### src/rtl/matrix_scanner.sv
// Row-scanning driver for the 8x8 LED matrix: requests a row index, captures the
// returned bitmap and lights one row at a time with blanking between rows.
module matrix_scanner #(
    parameter int ROWS           = 8,
    parameter int COLS           = 8,
    parameter int BIT_OF_ROWS    = 3,
    parameter int FETCH_CYCLES   = 2,
    parameter int BLANK_CYCLES   = 16,
    parameter int DWELL_CYCLES   = 1000,
    parameter int ROW_ACTIVE_LOW = 1
) (
    input  logic                   clk,
    input  logic                   reset_n,
    input  logic                   enable,
    input  logic [15:0]            row_data_in,
    output logic [BIT_OF_ROWS-1:0] count,
    output logic [ROWS-1:0]        row_sel,
    output logic [COLS-1:0]        col_out,
    output logic                   frame_start
);

    localparam int MAX_A = (FETCH_CYCLES > BLANK_CYCLES) ? FETCH_CYCLES : BLANK_CYCLES;
    localparam int MAXC  = (MAX_A > DWELL_CYCLES) ? MAX_A : DWELL_CYCLES;
    localparam int CW    = $clog2(MAXC + 1);
    localparam logic [ROWS-1:0] ROW_OFF = (ROW_ACTIVE_LOW != 0) ? {ROWS{1'b1}} : {ROWS{1'b0}};

    typedef enum logic [1:0] {S_IDLE, S_FETCH, S_BLANK, S_SHOW} state_t;

    state_t                 r_state, w_state_nxt;
    logic [CW-1:0]          r_cyc, w_cyc_nxt;
    logic [BIT_OF_ROWS-1:0] r_count, w_count_nxt;
    logic [COLS-1:0]        r_shadow;
    logic [ROWS-1:0]        r_row_sel, w_row_sel_nxt, w_onehot;
    logic [COLS-1:0]        r_col, w_col_nxt;
    logic                   r_fs, w_fs_nxt;
    logic                   w_load;

    generate
        if (COLS < 16) begin : g_unused
            logic w_unused_hi;
            assign w_unused_hi = ^row_data_in[15:COLS];
        end
    endgenerate

    always_comb begin
        w_state_nxt = r_state;
        w_cyc_nxt   = r_cyc + 1'b1;
        w_count_nxt = r_count;
        w_load      = 1'b0;
        w_fs_nxt    = 1'b0;
        case (r_state)
            S_IDLE: begin
                w_cyc_nxt = '0;
                if (enable) w_state_nxt = S_FETCH;
            end
            S_FETCH: begin
                if (r_cyc == CW'(FETCH_CYCLES - 1)) begin
                    w_load      = 1'b1;
                    w_state_nxt = S_BLANK;
                    w_cyc_nxt   = '0;
                end
            end
            S_BLANK: begin
                if (r_cyc == CW'(BLANK_CYCLES - 1)) begin
                    w_state_nxt = S_SHOW;
                    w_cyc_nxt   = '0;
                    w_fs_nxt    = (r_count == '0);
                end
            end
            S_SHOW: begin
                if (r_cyc == CW'(DWELL_CYCLES - 1)) begin
                    w_state_nxt = S_FETCH;
                    w_cyc_nxt   = '0;
                    w_count_nxt = (r_count == BIT_OF_ROWS'(ROWS - 1)) ? '0
                                                                     : r_count + BIT_OF_ROWS'(1);
                end
            end
            default: begin
                w_state_nxt = S_IDLE;
                w_cyc_nxt   = '0;
            end
        endcase
        // Disable wins over every transition and throws away the partial row.
        if (!enable) begin
            w_state_nxt = S_IDLE;
            w_cyc_nxt   = '0;
            w_count_nxt = '0;
            w_load      = 1'b0;
            w_fs_nxt    = 1'b0;
        end
    end

    // Outputs are derived from the next state so the registered pins line up with r_state.
    always_comb begin
        w_onehot      = {{(ROWS-1){1'b0}}, 1'b1} << w_count_nxt;
        w_row_sel_nxt = ROW_OFF;
        w_col_nxt     = '0;
        if (w_state_nxt == S_SHOW) begin
            w_row_sel_nxt = (ROW_ACTIVE_LOW != 0) ? ~w_onehot : w_onehot;
            w_col_nxt     = r_shadow;
        end
    end

    always_ff @(posedge clk or negedge reset_n) begin
        if (!reset_n) begin
            r_state   <= S_IDLE;
            r_cyc     <= '0;
            r_count   <= '0;
            r_shadow  <= '0;
            r_row_sel <= ROW_OFF;
            r_col     <= '0;
            r_fs      <= 1'b0;
        end else begin
            r_state   <= w_state_nxt;
            r_cyc     <= w_cyc_nxt;
            r_count   <= w_count_nxt;
            r_row_sel <= w_row_sel_nxt;
            r_col     <= w_col_nxt;
            r_fs      <= w_fs_nxt;
            if (w_load) r_shadow <= row_data_in[COLS-1:0];
        end
    end

    assign count       = r_count;
    assign row_sel     = r_row_sel;
    assign col_out     = r_col;
    assign frame_start = r_fs;

endmodule

### config.mk
export PLATFORM = asap7
export DESIGN_NAME = matrix_scanner
export DESIGN_NICKNAME = d
export VERILOG_FILES = /design/src/rtl/matrix_scanner.sv
export SDC_FILE = /design/constraint.sdc
export NUM_CORES = 1
export LEC_CHECK = 0
export BUFFER_PORTS_ARGS = -buffer_cell BUFx4_ASAP7_75t_R
export CELL_PAD_IN_SITES_DETAIL_PLACEMENT = 2
export CELL_PAD_IN_SITES_GLOBAL_PLACEMENT = 2
export CORE_UTILIZATION = 41
export CORNER = BC
export CTS_CLUSTER_DIAMETER = 20
export DETAILED_ROUTE_END_ITERATION = 8
export MAX_ROUTING_LAYER = M5
export PLACE_DENSITY_LB_ADDON = 0.15
export SLEW_MARGIN = 10
export SYNTH_ARGS = -nofsm -noshare
export SYNTH_HDL_FRONTEND = slang
export SYNTH_SLANG_ARGS = --single-unit
### constraint.sdc
# times in ps, capacitances in fF
create_clock -name clk -period 575 [get_ports clk]
set_input_delay 28.75 -clock clk [delete_from_list [all_inputs] [get_ports clk]]
set_output_delay 28.75 -clock clk [all_outputs]
set_load 3 [all_outputs]
Yosys cells after proc, flatten, opt, wreduce, memory -nomap -nowiden
Cells that the tools add are included.
- register bits after elaboration: 40
- latch bits: 0
- memory bits (writable): 0
- memory bits (read-only): 0
- word-level logic and storage cells: 43
- memories kept: 0
- $add $sub $neg: 2
- multipliers: 0
- div/mod/pow operators: 0
- magnitude comparators: 0
- equal/unequal tests: 8
- shift operators: 1
- mux-type cells: 22
- bitwise gates (word level): 1
- reduce and logical (&&, ||, !) cells: 2
- operators by type and width (kind ; count):
    2-to-1 mux 10 bit ; 4
    one-hot mux 10 bit (4 select lines) ; 1
    2-to-1 mux 8 bit ; 2
    2-to-1 mux 3 bit ; 4
    adder 10 x 1 -> 10 bit, second input constant ; 1
    equality test 10 x 1 -> 1 bit, second input constant ; 1
    equality test 10 bit, second input constant ; 1
    equality test 10 x 4 -> 1 bit, second input constant ; 1
    2-to-1 mux 2 bit ; 4
    inverter 8 bit ; 1
    one-hot mux 2 bit (4 select lines) ; 1
    left shift 1 x 3 -> 8 bit, first input constant ; 1
    equality test 2 bit, second input constant ; 3
    2-to-1 mux 1 bit ; 6
    adder 3 x 1 -> 3 bit, second input constant ; 1
    equality test 3 bit, second input constant ; 1
    zero test 3 bit ; 1
    equality test 2 x 1 -> 1 bit, second input constant ; 1
    zero test 2 bit ; 1

Longest topological paths before layout
Gate-level depths: netlist (run 1).
- depth after elaboration: 8
- gate-level depth with buffers: 6
- mapped depth without buffers: 6

Worst setup path after synthesis (run 1)
OpenSTA, ideal clock, no wires.
- path kind: register to register
- start: register r_cyc[0]
- end: register r_row_sel[4], in the netlist row_sel[4]
- arrival time: 196.0 ps
- slack: 364.5 ps
- stages on the path, launching flop included: 7
- buffers on the path: 1
- cells stage by stage: DFFASRHQNx1 > OR3x1 > OR4x1 > OA21x2 > NAND3x2 > BUFx12f > OR3x2
- cells in the longest elaborated chain, start to end: 7
- elaborated cells on any way between the ends: 15
- RTL lines (element ; line ; source):
    start: declaration ; 30 ; logic [CW-1:0] r_cyc, w_cyc_nxt;
    start signal: assignment ; 115 ; r_cyc <= w_cyc_nxt;
    branches (longest 6 deep; another with equality test 10 bit) ; - ;
    2-to-1 mux 8 bit (*) ; 98 ; if (w_state_nxt == S_SHOW) begin
    named net w_row_sel_nxt[4] ; 33 ; logic [ROWS-1:0] r_row_sel, w_row_sel_nxt, w_onehot;
    end signal: assignment ; 117 ; r_row_sel <= w_row_sel_nxt;
    end: declaration ; 33 ;
Mark *: on every way through the listed nets, which the timed path passes.
A chain may end at the register's enable or synchronous reset.

Final worst setup path (run 1)
- start: register r_cyc[0]
- end: register r_row_sel[7], in the netlist row_sel[7]
The elaborated chain is that of the path after synthesis.

==> metrics.log, run 1 <==
INFO  metric status = finished, final reports clean
INFO  metric endpoint_kind = flip-flop
INFO  metric critical_path.startpoint_type = flip-flop
INFO  metric placeableCoreArea = around 63 µm²
INFO  metric port_buffers = 30
INFO  metric synthesis.area_per_instance = approximately 0.16 µm²
INFO  metric netlist_top_cells_count = DFFASRHQNx1 (40), INVx1 (28), NOR2x1 (15)
INFO  metric synth_top_cells_by_area = DFFASRHQNx1 (55%), NOR2x1 (4.8%), INVx1 (4.5%), NAND2x1 (4.5%), AND4x2 (3.0%)
INFO  metric wl_per_cell = roughly 1.7 µm
INFO  metric postRouteAntennaNets = 0
INFO  metric unrepaired_setup_endpoints_after_global_routing = no
INFO  metric layout-drive-gt1-share = a little under a third
INFO  metric synth-async-reset-ratio = between 90% and 100%
INFO  metric clock-skew-final = 3.938 ps
INFO  metric gp_congestion = 0.5338
INFO  metric clock_power_share = 29.9%
INFO  metric primary_ff_master_synth = DFFASRHQNx1
INFO  metric cts_max_path_buffers = 2
INFO  metric tritoncts_buffers = 5
INFO  metric clkSlewWorstSetupHoldPaths = 26 ps
INFO  metric finalSetupTns = 0 ps
INFO  metric groute.usage.overall = 8.351%
INFO  metric die_area = 103.4 µm²
INFO  metric numPlacedInstances = 296
INFO  metric diodes = 0
INFO  metric switching_share = 31.05%
INFO  metric chip_width = slightly above 10 µm
INFO  metric overflow = 0
INFO  metric detailed_place.area = 33.05 µm²
INFO  metric initialDrtViolationCount = 25
INFO  metric floorplan.die.height = 10.17 µm
INFO  metric post-cts-setup-buffers = 0
INFO  metric drt_first_pass_iters = 2
INFO  metric worstPathArrival = 266 ps
INFO  metric worst_slack_on_hold_paths = 5.706 ps
INFO  metric worst-slew-pin-transition = 90.92 ps
INFO  metric pre_cts_ws = 342.0 ps
INFO  metric max-vdd-ir-drop = about 1.1 mV
INFO  metric internal-power = 0.1335 mW
INFO  metric power_density = between 5000 and 6000 nW/µm²
INFO  metric ys_types = 32
INFO  metric leakage = 16.40 nW
INFO  metric dr_total_vias = 1787
INFO  metric cts_sinks = 40
INFO  metric cp_data_required_time = 601 ps
INFO  metric cts_tree = built
INFO  metric timing.setup.critical_path_class = reg -> reg
INFO  metric areaGrowthSynthToFinish = 23.49%
INFO  metric cts_max_level = 2
INFO  metric finalNetCount = 265
INFO  metric cp_max_fanout = 16
INFO  metric remaining_drc_errors = 0
INFO  metric timing.final.crit_share = 41.70%
INFO  metric synth_seq_cells = 40
INFO  metric share_of_total_power_in_sequential_cells = 52.1%
INFO  metric viasPerCell = 5.878
INFO  metric timing.final.hold_violations = 0
INFO  metric period_minus_slack = 239.8 ps
INFO  metric clk_root_buffer_cell = BUFx2
INFO  metric final-max-slew-violation-count = 0
INFO  metric fillers = 446
INFO  metric synthMostInstantiatedCell = DFFASRHQNx1
INFO  metric initial_core_util = a little over two fifths
INFO  metric first_global_vias = 1812
INFO  metric yosysWarnings = 1
INFO  metric wire_length_of_the_first_global_routing_pass = 831 µm
INFO  metric dp.final_hpwl = 387.4 µm
INFO  metric wl = 507 µm
INFO  metric net-switching-power = between 0.06 and 0.07 mW
INFO  metric yosys.area.top_type = DFFASRHQNx1
INFO  metric maximum_number_of_pins_on_one_net_before_global_route_repair = ~40
INFO  metric post-route-cell-area = ~34 µm²
INFO  metric insertion_delay = 39 ps
INFO  metric synth_sequential_area_ratio = 55.41%
INFO  metric worst_hold_path_type = in -> reg
INFO  metric io_pins = 39
INFO  metric finalCoreUtilization = 53.29%
INFO  metric max_slew_margin = a little under three quarters
INFO  metric post-route-worst-setup-slack = 335.2 ps
INFO  metric number_of_placement_rows = 29
INFO  metric yosysTopAreaCellShare = between 50 and 60%
INFO  metric power = 0.1937 mW
INFO  metric report.final.setup_viol = 0
INFO  metric synth_cells = ~180
INFO  metric post_layout_nonfiller_instances = 304
INFO  metric post_cts_resized = 0
INFO  metric max_cap_viols = 0
INFO  metric fmax = 4171 MHz
INFO  metric syn-cell-area = around 27 µm²
INFO  metric combinationalPowerShare = 18.1%
cell type report:
class                      instances  area [µm²]  area share (%)
inverter                          29       1.283           3.796
tie                               40       1.750           5.177
multi-input combinational         99       10.10           29.90
clock buffer                       7      0.6707           1.984
tap                               58       1.691           5.004
timing repair buffer              31       3.135           9.275
sequential                        40       15.16           44.87
kinds of logic (layout without fill, tap and decap cells):
logic type / Yosys count / count (layout) / share of synthesized area, %
AOI/OAI and AO/OA: 17 / 17 / 6.233
buffers and inverters: 35 / 67 / 7.512
xor gates and xnor gates: 3 / 3 / 1.758
DFF: 40 / 40 / 55.41
other: 1 / 40 / 0.1598
and+or+nand+nor: 79 / 79 / 28.93
worst paths after layout:
| kind | startpoint | end | slack (ps) | cells after the start |
|---|---|---|---|---|
| hold / removal | row_data_in[5] | r_shadow[5] | 6 | 2 |
| setup reg to reg | r_cyc[0] | row_sel[7] | 335 | 5 |
| max in group asynchronous | reset_n | row_sel[5] | 515 | 2 |
| setup / recovery | r_cyc[0] | row_sel[7] | 335 | 5 |
| hold reg to reg | r_shadow[3] | col_out[3] | 39 | 1 |
| min in group asynchronous | reset_n | count[1] | 7 | 2 |
routing by layer:
layer	share of wire, %	GRT usage [%]	wire length, µm
M7	0	-	0
M2	36	12.54	184
M5	3.0	1.931	15
M6	0	-	0
M4	7.1	2.337	36
M3	53	14.24	269
worst max-delay path, cell delays in order, from the launching register on:
cell and delay, ps:
DFFASRHQNx1 61, OR3x1 34, OR4x1 40, OA21x2 25, NAND3x2 32, OR5x1 28
sequential cells by signal, summed over array words and instances, names as in the netlist:
register	flops
row_sel	8
r_shadow	8
col_out	8
r_cyc	10
r_state	2
count	3
frame_start	1
power by group through the flow:
stage	registers [mW]	logic (mW)	clock network, mW
floorplan	0.102	0.0287	0
global placement	0.103	0.0341	0
detailed placement	0.103	0.0349	0
CTS	0.101	0.0350	0.0583
global route	0.102	0.0372	0.0609
finish	0.101	0.0350	0.0578
repair_timing:
action | CTS | global route
hold buffers | 0 | 1
hold endpoints to repair | 0 | 14
endpoints found under the setup margin | 0 | 0
cell usage in the layout, fill, tap and decap left out, types with 2 or more instances in the layout:
cell	synthesis	layout
DFFASRHQNx1	40	40
AO21x1	7	7
BUFx4	0	30
OR2x2	5	5
TIEHIx1	1	40
AND5x1	2	2
OA211x2	2	2
XOR2x2	2	2
AND2x2	3	3
BUFx2	3	7
OR5x1	5	5
INVx1	28	28
OR4x2	3	3
AND4x2	7	7
OR3x2	3	3
AND3x1	5	5
NOR2x1	15	15
NAND2x1	14	14
OR3x1	7	7
OA21x2	5	5
OAI21x1	2	2
OR4x1	4	4
Note: power is estimated with default switching activity, not from simulation.
==> inputs of run 2 (changes only) <==
--- a/config.mk
+++ b/config.mk
@@ -8,7 +8,7 @@
 export BUFFER_PORTS_ARGS = -buffer_cell BUFx4_ASAP7_75t_R
 export CELL_PAD_IN_SITES_DETAIL_PLACEMENT = 2
 export CELL_PAD_IN_SITES_GLOBAL_PLACEMENT = 2
-export CORE_UTILIZATION = 41
+export CORE_UTILIZATION = 38
 export CORNER = BC
 export CTS_CLUSTER_DIAMETER = 20
 export DETAILED_ROUTE_END_ITERATION = 8
==> constraint.sdc (replaced) <==
# times in ps, capacitances in fF
create_clock -name clk -period 246 [get_ports clk]
set_input_delay 12.3 -clock clk [delete_from_list [all_inputs] [get_ports clk]]
set_output_delay 12.3 -clock clk [all_outputs]
set_load 3 [all_outputs]
==> run 2 against run 1 <==
  * Worst setup slack got worse by 320 ps
  * Combinational power increased to 2.6 times the previous value
  * First-iteration DRC count increased by 80%
  * Flip-flop and latch count unchanged
  * Power increased by 140%
  * Sequential share of layout area decreased by 2.1 points
  * Non-clock buffer count increased by 19
  * Via count increased by 2.7%
  * Count of clock-buffer cells in the layout decreased by 1
  * Critical path type unchanged
  * Highest routed layer unchanged
==> metrics.log, run 2 (synthesis results as in run 1) <==
INFO  metric status = finished, final reports clean
INFO  metric port_buffers = 30
INFO  metric critical_path.startpoint_type = flip-flop
INFO  metric fillers = 467
INFO  metric cts_tree = built
INFO  metric areaGrowthSynthToFinish = 29.46%
INFO  metric placeableCoreArea = ~71 µm²
INFO  metric groute.usage.overall = between 8 and 9%
INFO  metric dr_wl_m4 = 19 µm
INFO  metric clkSlewWorstSetupHoldPaths = 29 ps
INFO  metric remaining_drc_errors = 0
INFO  metric worst_slack_on_hold_paths = 6.906 ps
INFO  metric max-vdd-ir-drop = between 2 and 2.5 mV
INFO  metric cts_max_path_buffers = 2
INFO  metric period_minus_slack = 227.1 ps
INFO  metric io_pins = 39
INFO  metric worst-slew-pin-transition = 111.9 ps
INFO  metric worst_hold_path_type = in -> async
INFO  metric number_of_placement_rows = 31
INFO  metric final-max-slew-violation-count = 0
INFO  metric cts_sinks = 40
INFO  metric detailroute.wirelength.m3 = 275 µm
INFO  metric critical-path-top-cell-by-count = OR3x1
INFO  metric leakage = roughly 17 nW
INFO  metric max_cap_viols = 0
INFO  metric m2Wirelength = 211 µm
INFO  metric wl_per_cell = 1.607 µm
INFO  metric maximum_number_of_pins_on_one_net_before_global_route_repair = 33
INFO  metric largest_register = r_cyc
INFO  metric unrepaired_setup_endpoints_after_global_routing = no
INFO  metric flip_flop_count_of_the_largest_register_all_copies_and_words_added = 10
INFO  metric fmax = 4404 MHz
INFO  metric initialDrtViolationCount = 45
INFO  metric post-cts-setup-buffers = 0
INFO  metric slowest_cell_delay_on_critical_path = 61 ps
INFO  metric initial_core_util = 38.81%
INFO  metric crit_slowest_cell = DFFASRHQNx1
INFO  metric cts_max_level = 2
INFO  metric first_global_vias = about 1.9k
INFO  metric wl = 527 µm
INFO  metric power_density = 13320 nW/µm²
INFO  metric die_area = 110.0 µm²
INFO  metric max_slew_margin = 65.04%
INFO  metric chip_width = 10.49 µm
INFO  metric detailed_place.area = 33.43 µm²
INFO  metric timing.setup.critical_path_class = reg -> reg
INFO  metric insertion_delay = roughly 40 ps
INFO  metric clk_root_buffer_cell = BUFx2
INFO  metric cp_data_required_time = 285 ps
INFO  metric clock-skew-final = 3.450 ps
INFO  metric gp_congestion = 0.5504
INFO  metric pre_cts_ws = 23.33 ps
INFO  metric report.final.setup_viol = 0
INFO  metric dp.final_hpwl = 365.9 µm
INFO  metric timing.final.crit_share = 92.31%
INFO  metric layout_common_cells = DFFASRHQNx1 (40), TIEHIx1 (40), BUFx4 (30)
INFO  metric tritoncts_buffers = 5
INFO  metric postRouteAntennaNets = 0
INFO  metric finalNetCount = roughly 280
INFO  metric layout-drive-gt1-share = between 30% and 40%
INFO  metric diodes = 0
INFO  metric post-route-worst-setup-slack = around 19 ps
INFO  metric drt_first_pass_iters = 3
INFO  metric worstPathCellList = OR3x1, OR4x1, OR3x1, AO32x1, AND4x2
INFO  metric viasPerCell = 5.595
INFO  metric finalSetupTns = 0 ps
INFO  metric cp_max_fanout = 10
INFO  metric endpoint_kind = flip-flop
INFO  metric timing.final.hold_violations = 0
INFO  metric floorplan.die.height = 10.49 µm
INFO  metric worstPathArrival = 266 ps
INFO  metric overflow = 0
INFO  metric dr_total_vias = 1835
INFO  metric post-route-cell-area = 35.43 µm²
INFO  metric wire_length_of_the_first_global_routing_pass = 892 µm
run 2: cell count changes in the layout (fill, tap and decap cells not counted), sizes merged:
cell and change:
INV +2, BUF +18
run 2: critical path: cells and delay by family, from the launching register on:
family,cells,cell delay [ps]
and+or+nand+nor,4,121
AOI/OAI and AO/OA,1,41
DFF,1,61
run 2: timing repair:
action	CTS	global route
gates resized for setup	0	0
hold buffers	17	0
endpoints found under the hold margin	58	0
run 2: worst paths after layout:
kind,startpoint,to,slack (ps),cells after the start
worst min-delay path,reset_n,row_sel[3],7,4
max in group asynchronous,reset_n,count[2],168,5
min in group clk,row_data_in[7],r_shadow[7],9,3
worst max-delay path,r_cyc[0],r_cyc[8],19,5
worst max register to register,r_cyc[0],r_cyc[8],19,5
worst min register to register,r_shadow[4],col_out[4],39,1
run 2: layout make-up:
class                           count  area, µm²  area share [%]
Clock buffer                        6     0.5978           1.687
Clock inverter                      2     0.1604          0.4527
Inverter                           29      1.283           3.621
Multi-Input combinational cell     99      10.10           28.52
Sequential cell                    40      15.16           42.80
Tap cell                           62      1.808           5.103
Tie cell                           40      1.750           4.938
Timing Repair Buffer               50      4.564           12.88
run 2: per-layer routing:
metal  share of wire [%]  GRT usage [%]  vias up
M2                    40          13.13     1041
M5                   4.0          2.218        0
M4                   3.6          1.837       25
M6                     0              -        0
M3                    52          13.56       51
M7                     0              -        -
M1                     -              -      718
run 2: per-stage QoR:
step	cells	utilization [%]	power [mW]
5_1_grt	328	50.25	0.4892
3_3_place_gp	303	47.42	0.3219
3_5_place_dp	303	47.42	0.3236
6_report	328	50.25	0.4719
2_1_floorplan	214	-	0.3055
4_1_cts	328	50.25	0.4755
run 2: where the power goes:
part	switching (mW)	internal (mW)
combinational	0.0429	0.0465
clock	0.0880	0.0604
sequential	0.0230	0.211
total	0.154	0.318
==> inputs of run 3 (changes only) <==
--- a/config.mk
+++ b/config.mk
@@ -14,6 +14,7 @@
 export DETAILED_ROUTE_END_ITERATION = 8
 export MAX_ROUTING_LAYER = M5
 export PLACE_DENSITY_LB_ADDON = 0.15
+export RECOVER_POWER = 100
 export SLEW_MARGIN = 10
 export SYNTH_ARGS = -nofsm -noshare
 export SYNTH_HDL_FRONTEND = slang
==> run 3 against run 2 <==
  * Worst setup slack improved by 0.52 ps
  * Register-to-register slack about the same
  * Final area is 0.21% lower
  * Final cell count unchanged
  * Global-route usage stayed put
  * Non-clock buffer count did not move
  * Largest cell class unchanged
==> metrics.log, run 3 (synthesis results as in run 1) <==
INFO  metric status = finished, final reports clean
INFO  metric multi_input_area = 10.09 µm²
INFO  metric report.final.setup_viol = 0
INFO  metric areaGrowthSynthToFinish = 29.19%
INFO  metric gp_congestion = approximately 0.55
INFO  metric diodes = 0
INFO  metric number_of_placement_rows = 31
INFO  metric viasPerCell = 5.634
INFO  metric critPathBufInv = 0
INFO  metric post_cts_resized = 0
INFO  metric final-max-slew-violation-count = 0
INFO  metric timing.final.crit_share = between 90% and 100%
INFO  metric groute.usage.overall = 8.242%
INFO  metric clkSlewWorstSetupHoldPaths = 30 ps
INFO  metric post-cts-setup-buffers = 0
INFO  metric timing.rr.end = r_cyc[2]
INFO  metric clk_root_buffer_cell = BUFx2
INFO  metric max_cap_viols = 0
INFO  metric first_global_vias = 1927
INFO  metric leakage = ~17 nW
INFO  metric flip_flop_count_of_the_largest_register_all_copies_and_words_added = 10
INFO  metric layout_common_cells = DFFASRHQNx1 (40), TIEHIx1 (40), INVx1 (29), BUFx4 (29), BUFx2 (24)
INFO  metric cts_sinks = 40
INFO  metric overflow = 0
INFO  metric wl_per_cell = 1.607 µm
INFO  metric cts_max_path_buffers = 2
INFO  metric unrepaired_setup_endpoints_after_global_routing = no
INFO  metric placeableCoreArea = around 70 µm²
INFO  metric crit-reg2reg-launch = r_cyc[0]
INFO  metric period_minus_slack = approximately 230 ps
INFO  metric critical-path-top-cell-by-count = OR3x1
INFO  metric die_area = 110.0 µm²
INFO  metric cp_data_required_time = 285 ps
INFO  metric floorplan.die.height = approximately 10 µm
INFO  metric maximum_number_of_pins_on_one_net_before_global_route_repair = 33
INFO  metric worst_slack_on_hold_paths = 8.480 ps
INFO  metric timing.setup.critical_path_class = reg -> reg
INFO  metric postRouteAntennaNets = 0
INFO  metric finalNetCount = 284
INFO  metric rr_worst_depth = 5
INFO  metric layout-drive-gt1-share = 34.59%
INFO  metric power_density = 13350 nW/µm²
INFO  metric wire_length_of_the_first_global_routing_pass = 892 µm
INFO  metric clock-skew-final = ~3.6 ps
INFO  metric drt_first_pass_iters = 3
INFO  metric cts_max_level = 2
INFO  metric worstPathCellList = OR3x1, OR4x1, OR3x1, AO32x1, AND4x2
INFO  metric slowest_cell_delay_on_critical_path = 61 ps
INFO  metric endpoint_kind = flip-flop
INFO  metric initial_core_util = 38.81%
INFO  metric crit_slowest_cell = DFFASRHQNx1
INFO  metric tritoncts_buffers = 5
INFO  metric port_buffers = 30
INFO  metric finalSetupTns = 0 ps
INFO  metric area_used_by_sequential_logic_in_the_layout = 15.16 µm²
INFO  metric worstPathArrival = around 270 ps
INFO  metric initialDrtViolationCount = 44
INFO  metric wl = about 530 µm
INFO  metric timing.critical_path.max_delay_family = simple AND/OR/NAND/NOR gates
INFO  metric fmax = 4414 MHz
INFO  metric dp.final_hpwl = 365.9 µm
INFO  metric max-vdd-ir-drop = 2.233 mV
INFO  metric io_pins = 39
INFO  metric fillers = around 470
INFO  metric cts_tree = built
INFO  metric remaining_drc_errors = 0
INFO  metric timing.final.hold_violations = 0
INFO  metric largest_register = r_cyc
INFO  metric critical_path.startpoint_type = flip-flop
INFO  metric dr_total_vias = 1848
INFO  metric cp_max_fanout = 10
INFO  metric worst_hold_path_type = in -> async
INFO  metric insertion_delay = 40 ps
INFO  metric worst-r2r-setup-slack = 19 ps
INFO  metric max_slew_margin = 64.72%
INFO  metric chip_width = 10.49 µm
INFO  metric worst-slew-pin-transition = approximately 110 ps
-- run 3: stage by stage --
step                      worst slack [ps]  power (mW)  util (%)  instance area (µm²)  instances
after floorplan                      35.45      0.3055         -                29.07        214
after global placement               24.53      0.3219     47.42                33.43        303
after detailed placement             23.33      0.3236     47.42                33.43        303
after CTS                            18.64      0.4755     50.25                35.43        328
after global routing                 10.19      0.4889     50.14                35.36        328
final                                19.44      0.4720     50.14                35.36        328
-- run 3: worst max path at each step --
| stage | slack, ps | endpoint | cells past startpoint | startpoint |
|---|---|---|---|---|
| 2_1_floorplan | 35 | row_sel[4] | 6 | r_cyc[0] |
| 3_3_place_gp | 25 | r_cyc[3] | 5 | r_cyc[0] |
| 3_5_place_dp | 23 | r_cyc[2] | 5 | r_cyc[0] |
| 4_1_cts | 19 | r_cyc[2] | 5 | r_cyc[0] |
| 5_1_grt | 10 | r_cyc[8] | 5 | r_cyc[0] |
| 6_report | 19 | r_cyc[2] | 5 | r_cyc[0] |
-- run 3: final cells by class --
class                      instances  share of cell area [%]
sequential                        40                   42.89
multi-input combinational         99                   28.54
timing repair buffer              50                   12.78
tap                               62                   5.113
tie                               40                   4.948
inverter                          29                   3.588
clock buffer                       6                   1.691
clock inverter                     2                  0.4536
-- run 3: layer usage --
layer  global-route usage [%]  wire [µm]  vias up
M1                          -          -      718
M2                      13.13        211     1052
M3                      13.56        274       53
M4                      1.837         19       25
M5                      2.218         21        0
M6                          -          0        0
M7                          -          0        -
-- run 3: timing repair --
item                                    in CTS  in global routing
endpoints found under the setup margin       0                  0
endpoints found under the hold margin       58                  0
hold buffers                                17                  0
-- run 3: worst register-to-register path: cells and delay by family, from the launching register on --
family          cells  stage delay, ps
compound gates      1              41
flops               1              61
simple gates        4             124
-- run 3: power by group --
part,switching [mW],internal [mW]
clock network,0.0884,0.0604
registers,0.0230,0.211
logic,0.0429,0.0461
total,0.154,0.318
